[src/rtl/control_unit.sv]
// Multi-cycle fetch/decode/execute sequencer for the 8-bit core.
// Drives ALU controls, write strobes and the program-memory fetch.
module control_unit (
    input  logic       clk,
    input  logic       rst_n,
    output logic       imem_req,
    output logic [7:0] imem_addr,
    input  logic       imem_ack,
    input  logic [7:0] imem_data,
    input  logic       cy,
    output logic [3:0] alu_op,
    output logic       alu_ci,
    output logic       b_sel,
    output logic [7:0] imm,
    output logic [3:0] rf_idx,
    output logic       acc_we,
    output logic       rf_we,
    output logic       cy_ce,
    output logic [7:0] pc,
    output logic       halted
);

    typedef enum logic [1:0] {
        FETCH,
        FETCH_OP,
        EXEC,
        HALT
    } state_t;

    state_t     state;
    state_t     state_nx;
    logic [7:0] ir;
    logic [7:0] tgt;
    logic [3:0] op;
    logic       fetching;
    logic       two_byte;
    logic       take;

    assign op        = ir[7:4];
    assign imm       = {4'h0, ir[3:0]};
    assign rf_idx    = ir[3:0];
    assign imem_addr = pc;
    assign fetching  = (state == FETCH) || (state == FETCH_OP);
    // Gating with rst_n drops the request the instant reset asserts.
    assign imem_req  = rst_n && fetching;
    assign two_byte  = (imem_data[7:4] >= 4'h9) && (imem_data[7:4] <= 4'hB);
    assign take      = (op == 4'h9) || ((op == 4'hA) && cy) ||
                       ((op == 4'hB) && !cy);

    always_ff @(posedge clk or negedge rst_n) begin
        if (!rst_n) begin
            state <= FETCH;
            pc    <= 8'h00;
            ir    <= 8'hE0;
            tgt   <= 8'h00;
        end else begin
            state <= state_nx;
            unique case (state)
                FETCH: begin
                    if (imem_ack) begin
                        ir <= imem_data;
                        pc <= pc + 8'd1;
                    end
                end
                FETCH_OP: begin
                    if (imem_ack) begin
                        tgt <= imem_data;
                        pc  <= pc + 8'd1;
                    end
                end
                EXEC: begin
                    if (take) pc <= tgt;
                end
                default: ;
            endcase
        end
    end

    always_comb begin
        state_nx = state;
        unique case (state)
            FETCH: begin
                if (imem_ack) state_nx = two_byte ? FETCH_OP : EXEC;
            end
            FETCH_OP: begin
                if (imem_ack) state_nx = EXEC;
            end
            EXEC:    state_nx = (op == 4'hF) ? HALT : FETCH;
            default: state_nx = HALT;
        endcase
    end

    always_comb begin
        alu_op = op;
        alu_ci = 1'b0;
        b_sel  = 1'b0;
        acc_we = 1'b0;
        rf_we  = 1'b0;
        cy_ce  = 1'b0;
        halted = (state == HALT);
        unique case (op)
            4'h0, 4'h1: alu_ci = cy;
            4'h6:       alu_op = 4'hF;
            4'h8: begin
                alu_op = 4'hF;
                b_sel  = 1'b1;
            end
            4'hC:       alu_op = 4'hF;
            4'hD: begin
                alu_op = 4'hF;
                alu_ci = 1'b1;
            end
            default: ;
        endcase
        if (state == EXEC) begin
            unique case (op)
                4'h0, 4'h1, 4'h2, 4'h3, 4'h4, 4'h5: begin
                    acc_we = 1'b1;
                    cy_ce  = 1'b1;
                end
                4'h6, 4'h8:  acc_we = 1'b1;
                4'h7:        rf_we  = 1'b1;
                4'hC, 4'hD:  cy_ce  = 1'b1;
                4'hF:        halted = 1'b1;
                default: ;
            endcase
        end
    end

endmodule

[config.mk]
export PLATFORM = ihp-sg13g2
export DESIGN_NAME = control_unit
export DESIGN_NICKNAME = d
export VERILOG_FILES = /design/src/rtl/control_unit.sv
export SDC_FILE = /design/constraint.sdc
export NUM_CORES = 1
export LEC_CHECK = 0
export ABC_AREA = 1
export BUFFER_PORTS_ARGS = -buffer_cell sg13g2_buf_2
export CAP_MARGIN = 20
export CORE_ASPECT_RATIO = 0.75
export CORE_UTILIZATION = 32
export DETAILED_ROUTE_END_ITERATION = 10
export GPL_ROUTABILITY_DRIVEN = 0
export GPL_TIMING_DRIVEN = 0
export PLACE_DENSITY_LB_ADDON = 0.1
export SLEW_MARGIN = 10
export SYNTH_ARGS = -nofsm -noshare
export SYNTH_HDL_FRONTEND = slang
export SYNTH_SLANG_ARGS = --single-unit
export TNS_END_PERCENT = 1
[constraint.sdc]
create_clock -name clk -period 1.3 [get_ports clk]
set_input_delay 0.39 -clock clk [delete_from_list [all_inputs] [get_ports clk]]
set_output_delay 0.39 -clock clk [all_outputs]
set_load 0.02 [all_outputs]
== Yosys cells after proc, flatten, opt, wreduce, memory -nomap -nowiden ==
Cells that the tools add are included.

* Register bits: 26
* Input port bits: 12
* Output and inout bits: 39
* Logic and storage cells: 67

* Add/subtract/negate cells: 1
* Order comparisons: 2
* Equality and inequality tests: 21
* Multiplexer cells: 19
* Reductions and logical operators: 20

{| class="wikitable"
|+ Operators by type and width
! cell !! count
|-
| $eq 4x4->1 const B || 7
|-
| $eq 4x3->1 const B || 4
|-
| $mux 8 || 2
|-
| $pmux 8 s2 || 1
|-
| $reduce_or 8->1 || 2
|-
| $mux 1 || 9
|-
| $add 8x1->8 const B || 1
|-
| $eq 4x2->1 const B || 2
|-
| $mux 2 || 4
|-
| $ne 2x2->1 const B || 3
|-
| $pmux 2 s3 || 1
|-
| $reduce_and 2->1 || 3
|-
| $eq 2x2->1 const B || 2
|-
| $eq 4x1->1 const B || 1
|-
| $ge 4x4->1 const B || 1
|-
| $le 4x4->1 const B || 1
|-
| $logic_and 1x1->1 || 4
|-
| $logic_not 4->1 || 1
|-
| $mux 4 || 1
|-
| $reduce_or 2->1 || 2
|-
| $reduce_or 4->1 || 1
|-
| $logic_or 1x1->1 || 3
|-
| $reduce_and 3->1 || 1
|-
| $eq 2x1->1 const B || 1
|-
| other kinds (5) || 5
|}

== Depth between registers and ports, before layout ==
Gate-level depths: netlist (run 1).

* Depth after elaboration: 6
* Gate-level depth with buffers: 9
* Depth with buffers taken out: 9

== Least setup slack after synthesis (run 1) ==
No wires, ideal clock.

* Path kind: reg2out
* From: reg ir[6]
* To: out halted
* Arrival time: 0.697 ns
* Data required time: 0.910 ns
* Path slack: 0.213 ns
* Cell stages (with the launch flop): 8
* Path buffers: 0
* Cells stage by stage: dfrbpq_1 > nor2_1 > inv_1 > nor2_1 > inv_1 > nor2_1 > o21ai_1 > inv_1

* Cells in the longest elaborated chain, start to end: 3

{| class="wikitable"
|+ Ends and longest elaborated chain
! item !! RTL line !! text
|-
| from (decl) || 32 || <nowiki>logic [7:0] ir;</nowiki>
|-
| from (signal assigned) || 61 || <nowiki>ir <= imem_data;</nowiki>
|-
| $eq 4x4->1 || 116 || <nowiki>unique case (op)</nowiki>
|-
| $mux 1 || 116 ||
|-
| $mux 1 || 115 || <nowiki>if (state == EXEC) begin</nowiki>
|-
| to (decl) || 20 || <nowiki>output logic halted</nowiki>
|}

Every way passes these cells.

== Worst setup path after layout (run 1) ==
* From: reg ir[7]
* To: out alu_op[1]

* Cells in the longest elaborated chain, start to end: 3
* Elaborated cells on any way between the ends: 6
* Those cells by class: eq/ne (4); mux (1); reduce/logical (1)

{| class="wikitable"
|+ Ends and longest elaborated chain
! item !! RTL line !! text
|-
| $eq 4x4->1 / $eq 4x3->1 (equally long branches) || 101 || <nowiki>unique case (op)</nowiki>
|-
| $reduce_or 4->1 (no source line) (*) || -- ||
|-
| $mux 4 (*) || 101 ||
|-
| to (decl) || 11 || <nowiki>output logic [3:0] alu_op,</nowiki>
|}

Mark *: on every way between the ends. The rest lies on a longest branch, timed or not.

==> summary.md, run 1 <==
- finished, violations left — outcome
- setup timing — violations in the final reports
- 26 — post-synthesis sequential element count
- dfrbpq_1 — library cell occupying the most area in the post-synthesis netlist
- 195 — number of instances in the synthesized netlist
- 102% — portion of the clock cycle consumed by the worst path in the final layout
- 0.0161 sq mm — Die ar.
- 2.72 mm — Detail Route Metal3 WL
- 26 um — Metal4 Wirelength
- 0 — Post-route DRC
- 141 um — width of the die
- 9 — pin count of the biggest net entering global routing
- -0.0198 ns — worst path setup slack after routing
- 0.05 ns — clock transition time at the flip-flop clock pins of the worst setup and hold paths
- 1.32 ns — time the worst path needs with I/O delays and setup
- 0.20 ns — highest cell delay on the worst timing path
- 33.7% — starting density of the core
- 0 — final hold viol count
- 418 mW/mm^2 — pwr dens
- 4 — 1st-pass router iterations
- 0.00303 ns — maximum clock skew at final layout
- 0 — initial antenna violation count
- 1396 — count of vias placed by the detailed router
- 0 — global route total overflow
- 2 — level count of the clock H-tree
- 3 — number of failing setup endpoints in the final timing report
- 0 — tap cells
- 0 — total of max-cap violations
- 0.00795 sq mm — Core Footprint
- 47.6% — sequential share of the synthesized area
- 4.34 mm — detailed-placement wirelength estimate
- dfrbpq_1 48%, nand2_1 8.9%, o21ai_1 7.5%, buf_1 5.7%, nor2_1 5.4% — synth top area cells
- Metal4 — highest signal layer in the routed design
- simple AND/OR/NAND/NOR gates — Top Family by Delay on Critical Path
- register to register — Hold WC Path Type
- 0.91 ns — critical path data required time
- output pin — endpoint kind of the worst setup timing path
- 5.74 mm — post-detailed-routing wire length
- built — CTS tree
- 13.7 sq um — post-synthesis average cell area
- 0.296 ns — worst-case hold slack
- 0 — Antenna Nets Post-Route
- 1 — Syn. warnings
- 0 — Slew Viols, Final
- buf_8 -> nor2_2 -> nand3_1 -> and3_1 -> nand2_1 -> buf_2 — cells along the critical path
- 0.250 ns — transition time at the pin with the least slew margin
- dfrbpq_1 — Primary FF master, synth
- 23 — number of distinct library cell variants in the gate-level netlist after synthesis
- 33 x nand2_1, 26 x dfrbpq_1, 23 x inv_1 — leading cell types by count after synthesis
- 1551 — number of global-route vias before repair
- 114 um — height of the die
- 4 — Critical Path Fanout Max
- 0 — max-fanout violation count
- 5.08 — average via count per standard cell
- 51 — top-level port count
- nand2_1 — count leader, synth
- 9.37 mm — first-pass GRT wire length
- register — Critical Path Start Type
- 3.00 mm — Metal2 routed wirelength after detailed routing
- 5.13% — Total Routing Usage GR
- 2 — total buffers and inverters traversed by the critical path
- buf_4 — Root Buffer Master
- 90.0% — worst slew slack as a fraction of its limit
- 62 — violation count after the first detailed-routing iteration
- 20.9 um — detailed-route wire length per cell
- 47.6% — Yosys top cell area share
- register to output pin — category of the critical setup timing path
- 2 — number of buffers on the longest clock path
- 46 — PortBufs
- 0.00268 sq mm — netlist area before placement
- 31.3% — Area growth, synth to finish
- 5 — CTS buffer count
- 0.93 ns — data arrival time of the critical path
- 0.293 uW — leakage dissipation
- 5.30 mV — IR Drop Worst-Case VDD
- 26 — # clock sinks
- 0 — n_diodes
- 287 — Layout Nets
- -0.0396 ns — setup TNS
- 758 MHz — highest attainable clock frequency
- true — RSZ-0062 raised after global routing
- dfrbpq_2 — cell with the largest stage delay on the worst path
- 20 — cell row count
- -0.504 ns — worst setup slack before clock tree synthesis
- 1470 uW — total power consumption of the routed design
- 30.2% — share of cells above drive strength 1
- 44.2% — final design utilization
- 0.19 ns — latest clock arrival within the worst-skew pair
==> final cells by class <==
cell class | count | area (sq um)
fill | 507 | 4430
sequential | 26 | 1280
multi-input combinational | 118 | 1060
timing repair buffer | 71 | 711
buffer | 25 | 209
inverter | 24 | 140
clock buffer | 5 | 72.6
tie | 4 | 29.0
clock inverter | 2 | 10.9
==> power breakdown <==
part	switching [uW]	internal, uW
sequential	2.91	1070
clock	183	147
combinational	38.2	30.0
==> tightest hold or removal path, delay by kind of cell (launching register included) <==
family             cells  cell delay [ns]
and+or+nand+nor        1             0.04
AOI/OAI and AO/OA      1             0.04
DFF                    1             0.18
==> stage by stage <==
| step | instances | area [sq um] |
|---|---|---|
| after floorplan | 198 | 2700 |
| after global routing | 275 | 3510 |
| after CTS | 274 | 3470 |
| after detailed placement | 254 | 3190 |
| final | 275 | 3510 |
| after global placement | 244 | 3120 |
==> path summary, 6_finish.rpt <==
check / slack, ns / end / from / depth (start not counted)
setup / recovery: -0.02 / alu_op[1] / ir[7] / 6
hold / removal: 0.30 / tgt[4] / tgt[4] / 2
setup reg to reg: 0.08 / state[1] / ir[6] / 14
hold reg to reg: 0.30 / tgt[4] / tgt[4] / 2
max in group asynchronous: 0.57 / ir[6] / rst_n / 2
min in group asynchronous: 0.41 / imem_addr[4] / rst_n / 1
==> state kept, by name, summed over array words and instances (netlist names) <==
name,count
imem_addr,8
ir,8
state,2
tgt,8
==> what timing repair did <==
action	in CTS	in global routing
pin swaps	3	4
gates resized for setup	21	9
setup buffers	15	2
hold buffers	0	0
setup endpoints to repair	10	17
==> metal layers <==
layer / vias to the layer above / GRT usage [%]
Metal4: 0 / 0
Metal5: - / 0
Metal2: 615 / 11.8
Metal1: 777 / -
Metal3: 4 / 9.04
==> cell families after synthesis <==
kind of cell           after synthesis  synth area share, %
AO/OA/AOI/OAI                       31                 10.6
XOR/XNOR                             2                 1.08
buffers and inverters               50                 13.3
flip-flops                          26                 47.6
multiplexers                         3                 2.03
other                                1                0.271
AND/OR/NAND/NOR                     82                 25.2
==> cell usage in the layout (no fill, tap or decap), types with 4 or more instances in the layout <==
master	synthesis	routed
buf_2	2	50
buf_8	1	4
tielo	1	4
nor2_2	0	5
nand2_1	33	33
inv_2	1	5
dfrbpq_1	26	23
o21ai_1	22	22
nor2_1	20	15
buf_4	2	9
buf_1	21	37
a21oi_1	8	7
inv_1	23	21
nand3_1	11	11
nand2b_1	4	4
nand2_2	4	4
(Power assumes the default switching activity.)
==> run 2, diff against run 1 <==
==> constraint.sdc (replaced) <==
create_clock -name clk -period 1.3 [get_ports clk]
set_input_delay 0.065 -clock clk [delete_from_list [all_inputs] [get_ports clk]]
set_output_delay 0.065 -clock clk [all_outputs]
set_load 0.02 [all_outputs]
==> summary.md, run 2 (synthesis results as in run 1) <==
- 0.00795 sq mm — Core Footprint, unchanged
- 1.37 ns — critical path data required time, +0.46 ns
- register to register — category of the critical setup timing path
- 5 — CTS buffer count, unchanged
- 0 — global route total overflow, unchanged
- 0.05 ns — clock transition time at the flip-flop clock pins of the worst setup and hold paths, about the same
- 0.19 ns — latest clock arrival within the worst-skew pair, about the same
- 0.18 ns — highest cell delay on the worst timing path, -0.02 ns
- dfrbpq_1 — cell with the largest stage delay on the worst path
- 8 — Critical Path Fanout Max, +4
- 0.0312 ns — worst-case hold slack, -0.265 ns
- buf_4 — Root Buffer Master
- 49 x buf_2, 33 x nand2_1, 30 x buf_1 — leading cell types in the layout, fill and taps excluded
- 0.305 uW — leakage dissipation, +3.9%
- 33.7% — starting density of the core, unchanged
- 90.1% — worst slew slack as a fraction of its limit, about the same
- 2 — number of buffers on the longest clock path, unchanged
- 8.82 mm — first-pass GRT wire length, -5.9%
- 0 — Antenna Nets Post-Route, unchanged
- true — RSZ-0062 raised after global routing
- 0 — total of max-cap violations, unchanged
- built — CTS tree
- 2 — level count of the clock H-tree, unchanged
- 0 — n_diodes, unchanged
- 9 — r2r worst-path depth, -5
- 0 ns — setup TNS, +0.0396 ns
- 850 MHz — highest attainable clock frequency, +12%
- 20.5 um — detailed-route wire length per cell, -1.8%
- 5.35 mm — post-detailed-routing wire length, -6.8%
- 1.24 ns — data arrival time of the critical path, +0.31 ns
- 24.1% — share of cells above drive strength 1, -6.0 points
- 2.65 mm — Metal2 routed wirelength after detailed routing, -12%
- 48 — violation count after the first detailed-routing iteration, -23%
- 0 — Slew Viols, Final, unchanged
- 0 — initial antenna violation count, unchanged
- 0.249 ns — transition time at the pin with the least slew margin, -0.000497 ns
- 0.0161 sq mm — Die ar., unchanged
- 4.34 mm — detailed-placement wirelength estimate, unchanged
- 1.18 ns — time the worst path needs with I/O delays and setup, -0.144 ns
- 51 — top-level port count, unchanged
- 20 — cell row count, unchanged
- 273 — Layout Nets, -4.9%
- finished, final reports clean — outcome
- input pin to register — Hold WC Path Type
- 46 — PortBufs, unchanged
- 9 — pin count of the biggest net entering global routing, unchanged
- 0 — tap cells, unchanged
- register — endpoint kind of the worst setup timing path
- 90.5% — portion of the clock cycle consumed by the worst path in the final layout, -11 points
- nand3_1 — crit-path most repeated cell
- 1355 — count of vias placed by the detailed router, -2.9%
- 2.69 mm — Detail Route Metal3 WL, -1.2%
- 4.83% — Total Routing Usage GR, -0.30 points
- 5.19 — average via count per standard cell, +2.3%
- 0 — Post-route DRC, unchanged
- 1483 — number of global-route vias before repair, -4.4%
- register — Critical Path Start Type
- 0.00379 ns — maximum clock skew at final layout, +0.000762 ns
- buf_4 -> buf_1 -> nor2_1 -> nand3_1 -> nand2_2 -> buf_8 -> buf_2 -> nand3_1 -> o21ai_1 — cells along the critical path
- 0 — max-fanout violation count, unchanged
- 0 — number of failing setup endpoints in the final timing report, -3
- buf_2 — most common cell after layout, fill and taps aside
- 18 um — Metal4 Wirelength, -31%
- 26 — # clock sinks, unchanged
- 0 — final hold viol count, unchanged
- 114 um — height of the die, unchanged
- 0 — buffers inserted during post-CTS setup optimization, -15
- 22.3% — Area growth, synth to finish
- 4 — 1st-pass router iterations, unchanged
- 5.20 mV — IR Drop Worst-Case VDD, -1.9%
- 2 — instance count along the most critical hold path, unchanged
- 141 um — width of the die, unchanged
- 445 mW/mm^2 — pwr dens, +6.4%
- 513 — number of inserted filler cells in the final layout, +1.2%
[run 2: cell count changes in the layout (fill, tap and decap cells not counted), sizes merged]
cell,before,now
buf,101,87
[run 2: final cells by class]
cell class                      instances  area [sq um]  area share (%)
Buffer                                 26           223            6.82
Clock buffer                            5          72.6            2.22
Clock inverter                          2          10.9           0.333
Inverter                               24           132            4.05
Multi-Input combinational cell        118          1040            31.8
Sequential cell                        26          1270            38.9
Tie cell                                4          29.0           0.887
Timing Repair Buffer                   56           492            15.0
[run 2: final timing paths]
check	start	endpoint	slack, ns
hold reg to reg	tgt[2]	tgt[2]	0.29
setup reg to reg	ir[7]	imem_addr[4]	0.12
min in group asynchronous	rst_n	imem_addr[4]	0.23
hold / removal	imem_data[7]	ir[7]	0.03
setup / recovery	ir[7]	imem_addr[4]	0.12
max in group asynchronous	rst_n	tgt[1]	0.52
[run 2: power breakdown]
part	total (uW)	switching [uW]	internal, uW
combinational	59.0	36.9	22.1
clock	326	178	147
sequential	1070	2.94	1070
[run 2: critical path, delay by kind of cell (launching register included)]
family	cells	cell delay, ns
simple gates	4	0.42
compound gates	1	0.05
flops	1	0.18
buf+inv	4	0.41
[run 2: through the flow]
step | instance area [sq um] | utilization, % | instances | total power [uW] | worst slack, ns
global route | 3270 | 41.2 | 261 | 1510 | -0.00976
detailed placement | 3190 | 40.1 | 254 | 1150 | 0.0703
global placement | 3120 | 39.2 | 244 | 1140 | 0.303
floorplan | 2700 | - | 198 | 1110 | 0.384
finish | 3270 | 41.2 | 261 | 1460 | 0.124
CTS | 3270 | 41.2 | 261 | 1470 | 0.0415
[run 2: per-layer routing]
metal | part of all wire [%] | vias up | GRT usage (%)
Metal1 | - | 750 | -
Metal5 | 0 | - | 0
Metal4 | 0.34 | 0 | 0
Metal2 | 49 | 601 | 10.8
Metal3 | 50 | 4 | 8.79
[run 2: what timing repair did]
item,4_1_cts,5_1_grt
gates resized for setup,0,1
endpoints found under the setup margin,0,6
hold buffers,0,0
==> run 3, diff against run 2 <==
==> constraint.sdc (replaced) <==
create_clock -name clk -period 1.1 [get_ports clk]
set_input_delay 0.055 -clock clk [delete_from_list [all_inputs] [get_ports clk]]
set_output_delay 0.055 -clock clk [all_outputs]
set_load 0.02 [all_outputs]
==> summary.md, run 3 (synthesis results as in run 1) <==
- finished, final reports clean — outcome
- input pin to register — Hold WC Path Type
- 0.21 ns — highest cell delay on the worst timing path, +0.03 ns
- 0.251 ns — transition time at the pin with the least slew margin, +0.00185 ns
- 0.0161 sq mm — Die ar., unchanged
- 0 — tap cells, unchanged
- 9 — pin count of the biggest net entering global routing, unchanged
- 0.299 uW — leakage dissipation, -1.8%
- 0 — initial antenna violation count, unchanged
- 0 — n_diodes, unchanged
- 5 — CTS buffer count, unchanged
- 0 — number of failing setup endpoints in the final timing report, unchanged
- buf_2 — most common cell after layout, fill and taps aside
- 26 — # clock sinks, unchanged
- 0.00337 sq mm — area of all placed cells without fillers, +3.0%
- 1.06 ns — time the worst path needs with I/O delays and setup, -0.119 ns
- 28.5% — share of cells above drive strength 1, +4.3 points
- 1.13 ns — data arrival time of the critical path, -0.11 ns
- 0 — max-fanout violation count, unchanged
- 0.05 ns — clock transition time at the flip-flop clock pins of the worst setup and hold paths, about the same
- 0.19 ns — latest clock arrival within the worst-skew pair, about the same
- 1.17 ns — critical path data required time, -0.20 ns
- 511 mW/mm^2 — pwr dens, +15%
- 51 x buf_2, 33 x nand2_1, 32 x buf_1 — leading cell types in the layout, fill and taps excluded
- 0 — global route total overflow, unchanged
- 141 um — width of the die, unchanged
- 2 — instance count along the most critical hold path, unchanged
- register — endpoint kind of the worst setup timing path
- 9 — r2r worst-path depth, unchanged
- 26.0% — Area growth, synth to finish
- 24 um — Metal4 Wirelength, +33%
- 4.34 mm — detailed-placement wirelength estimate, unchanged
- 0 — Antenna Nets Post-Route, unchanged
- register — Critical Path Start Type
- 516 — number of inserted filler cells in the final layout, +0.58%
- 5.07 — average via count per standard cell, -2.2%
- buf_4 — Root Buffer Master
- 267 — final non-filler cell total, +2.3%
- 6.20 mV — IR Drop Worst-Case VDD, +19%
- 8.94 mm — first-pass GRT wire length, +1.4%
- register to register — category of the critical setup timing path
- 33.7% — starting density of the core, unchanged
- 0.00398 ns — maximum clock skew at final layout, +0.000195 ns
- built — CTS tree
- 0 — total of max-cap violations, unchanged
- 20.5 um — detailed-route wire length per cell, about the same
- 4 — 1st-pass router iterations, unchanged
- 946 MHz — highest attainable clock frequency, +11%
- 0 — total of hold buffers inserted after clock tree synthesis, unchanged
- 52 — violation count after the first detailed-routing iteration, +8.3%
- 1720 uW — total power consumption of the routed design, +18%
- 114 um — height of the die, unchanged
- 96.1% — portion of the clock cycle consumed by the worst path in the final layout, +5.6 points
- 46 — PortBufs, unchanged
- 1355 — count of vias placed by the detailed router, unchanged
- simple AND/OR/NAND/NOR gates — Top Family by Delay on Critical Path
- 2 — number of buffers on the longest clock path, unchanged
- 0 — Slew Viols, Final, unchanged
- 2.68 mm — Detail Route Metal3 WL, -0.15%
- 2 — level count of the clock H-tree, unchanged
- 0.00319 sq mm — Post-DP Area, unchanged
- 254 — cell count after placement, unchanged
- 0 — Post-route DRC, unchanged
- 0.00795 sq mm — Core Footprint, unchanged
- 90.0% — worst slew slack as a fraction of its limit, about the same
- 9 — instance count on the critical path, unchanged
- -0.130 ns — worst setup slack before clock tree synthesis, -0.200 ns
- 20 — cell row count, unchanged
- 3 — total buffers and inverters traversed by the critical path, -1
- 4.90% — Total Routing Usage GR, +0.070 points
- true — RSZ-0062 raised after global routing
- 0 — final hold viol count, unchanged
- 1493 — number of global-route vias before repair, +0.67%
- 2.77 mm — Metal2 routed wirelength after detailed routing, +4.5%
- 8 — Critical Path Fanout Max, unchanged
- inv_1 -> nand2_1 -> xnor2_1 -> nand3_1 -> nand2_2 -> buf_8 -> buf_4 -> o21ai_1 -> nor2b_2 — cells along the critical path
- 0.0429 ns — worst path setup slack after routing, -0.0809 ns
- 51 — top-level port count, unchanged
- 5.48 mm — post-detailed-routing wire length, +2.3%
- dfrbpq_2 — cell with the largest stage delay on the worst path
- 279 — Layout Nets, +2.2%
## run 3: cell count changes in the layout (fill, tap and decap cells not counted), sizes merged
| cell | before | now |
|---|---|---|
| buf | 87 | 93 |
## run 3: timing repair
action	in CTS	in global routing
gates resized for setup	10	7
pin swaps	1	6
setup buffers	0	6
endpoints found under the setup margin	11	21
endpoints found under the hold margin	0	0
## run 3: path summary, 6_finish.rpt
kind / slack (ns) / startpoint / end
hold reg to reg: 0.29 / tgt[1] / tgt[1]
hold / removal: 0.02 / imem_data[6] / ir[6]
max in group asynchronous: 0.49 / rst_n / tgt[1]
setup / recovery: 0.04 / ir[5] / imem_addr[2]
setup reg to reg: 0.04 / ir[5] / imem_addr[2]
min in group asynchronous: 0.22 / rst_n / imem_addr[4]
## run 3: final cells by class
class | count | area [sq um] | share of cell area (%)
tie cells | 4 | 29.0 | 0.861
repair buffers | 62 | 562 | 16.7
clock inverters | 2 | 10.9 | 0.323
plain buffers | 26 | 223 | 6.62
clock buffers | 5 | 72.6 | 2.15
multi-input cells | 118 | 1060 | 31.5
inverters | 24 | 132 | 3.93
flip-flops and latches | 26 | 1280 | 37.9
## run 3: worst reg2reg max path: stages (launching register included)
cell	delay, ns
dfrbpq_2	0.21
inv_1	0.06
nand2_1	0.06
xnor2_1	0.10
nand3_1	0.05
nand2_2	0.09
buf_8	0.10
buf_4	0.09
o21ai_1	0.05
nor2b_2	0.12
## run 3: metal layers
layer | share of wire (%) | global-route usage [%]
Metal2 | 51 | 11.1
Metal4 | 0.44 | 0
Metal5 | 0 | 0
Metal3 | 49 | 8.79
## run 3: stage by stage
| step | util (%) | TNS (ns) | hold slack [ns] |
|---|---|---|---|
| final | 42.4 | 0 | 0.0185 |
| after global routing | 42.4 | -0.416 | 0.0162 |
| after CTS | 41.6 | 0 | 0.0122 |
| after detailed placement | 40.1 | -0.675 | 0.222 |
| after global placement | 39.2 | 0 | 0.225 |
| after floorplan | - | 0 | 0.137 |
## run 3: power breakdown
| part | internal (uW) | total (uW) | switching (uW) |
|---|---|---|---|
| combinational | 26.9 | 70.6 | 43.7 |
| clock | 174 | 385 | 211 |
| sequential | 1260 | 1270 | 3.48 |
| total | 1460 | 1720 | 258 |
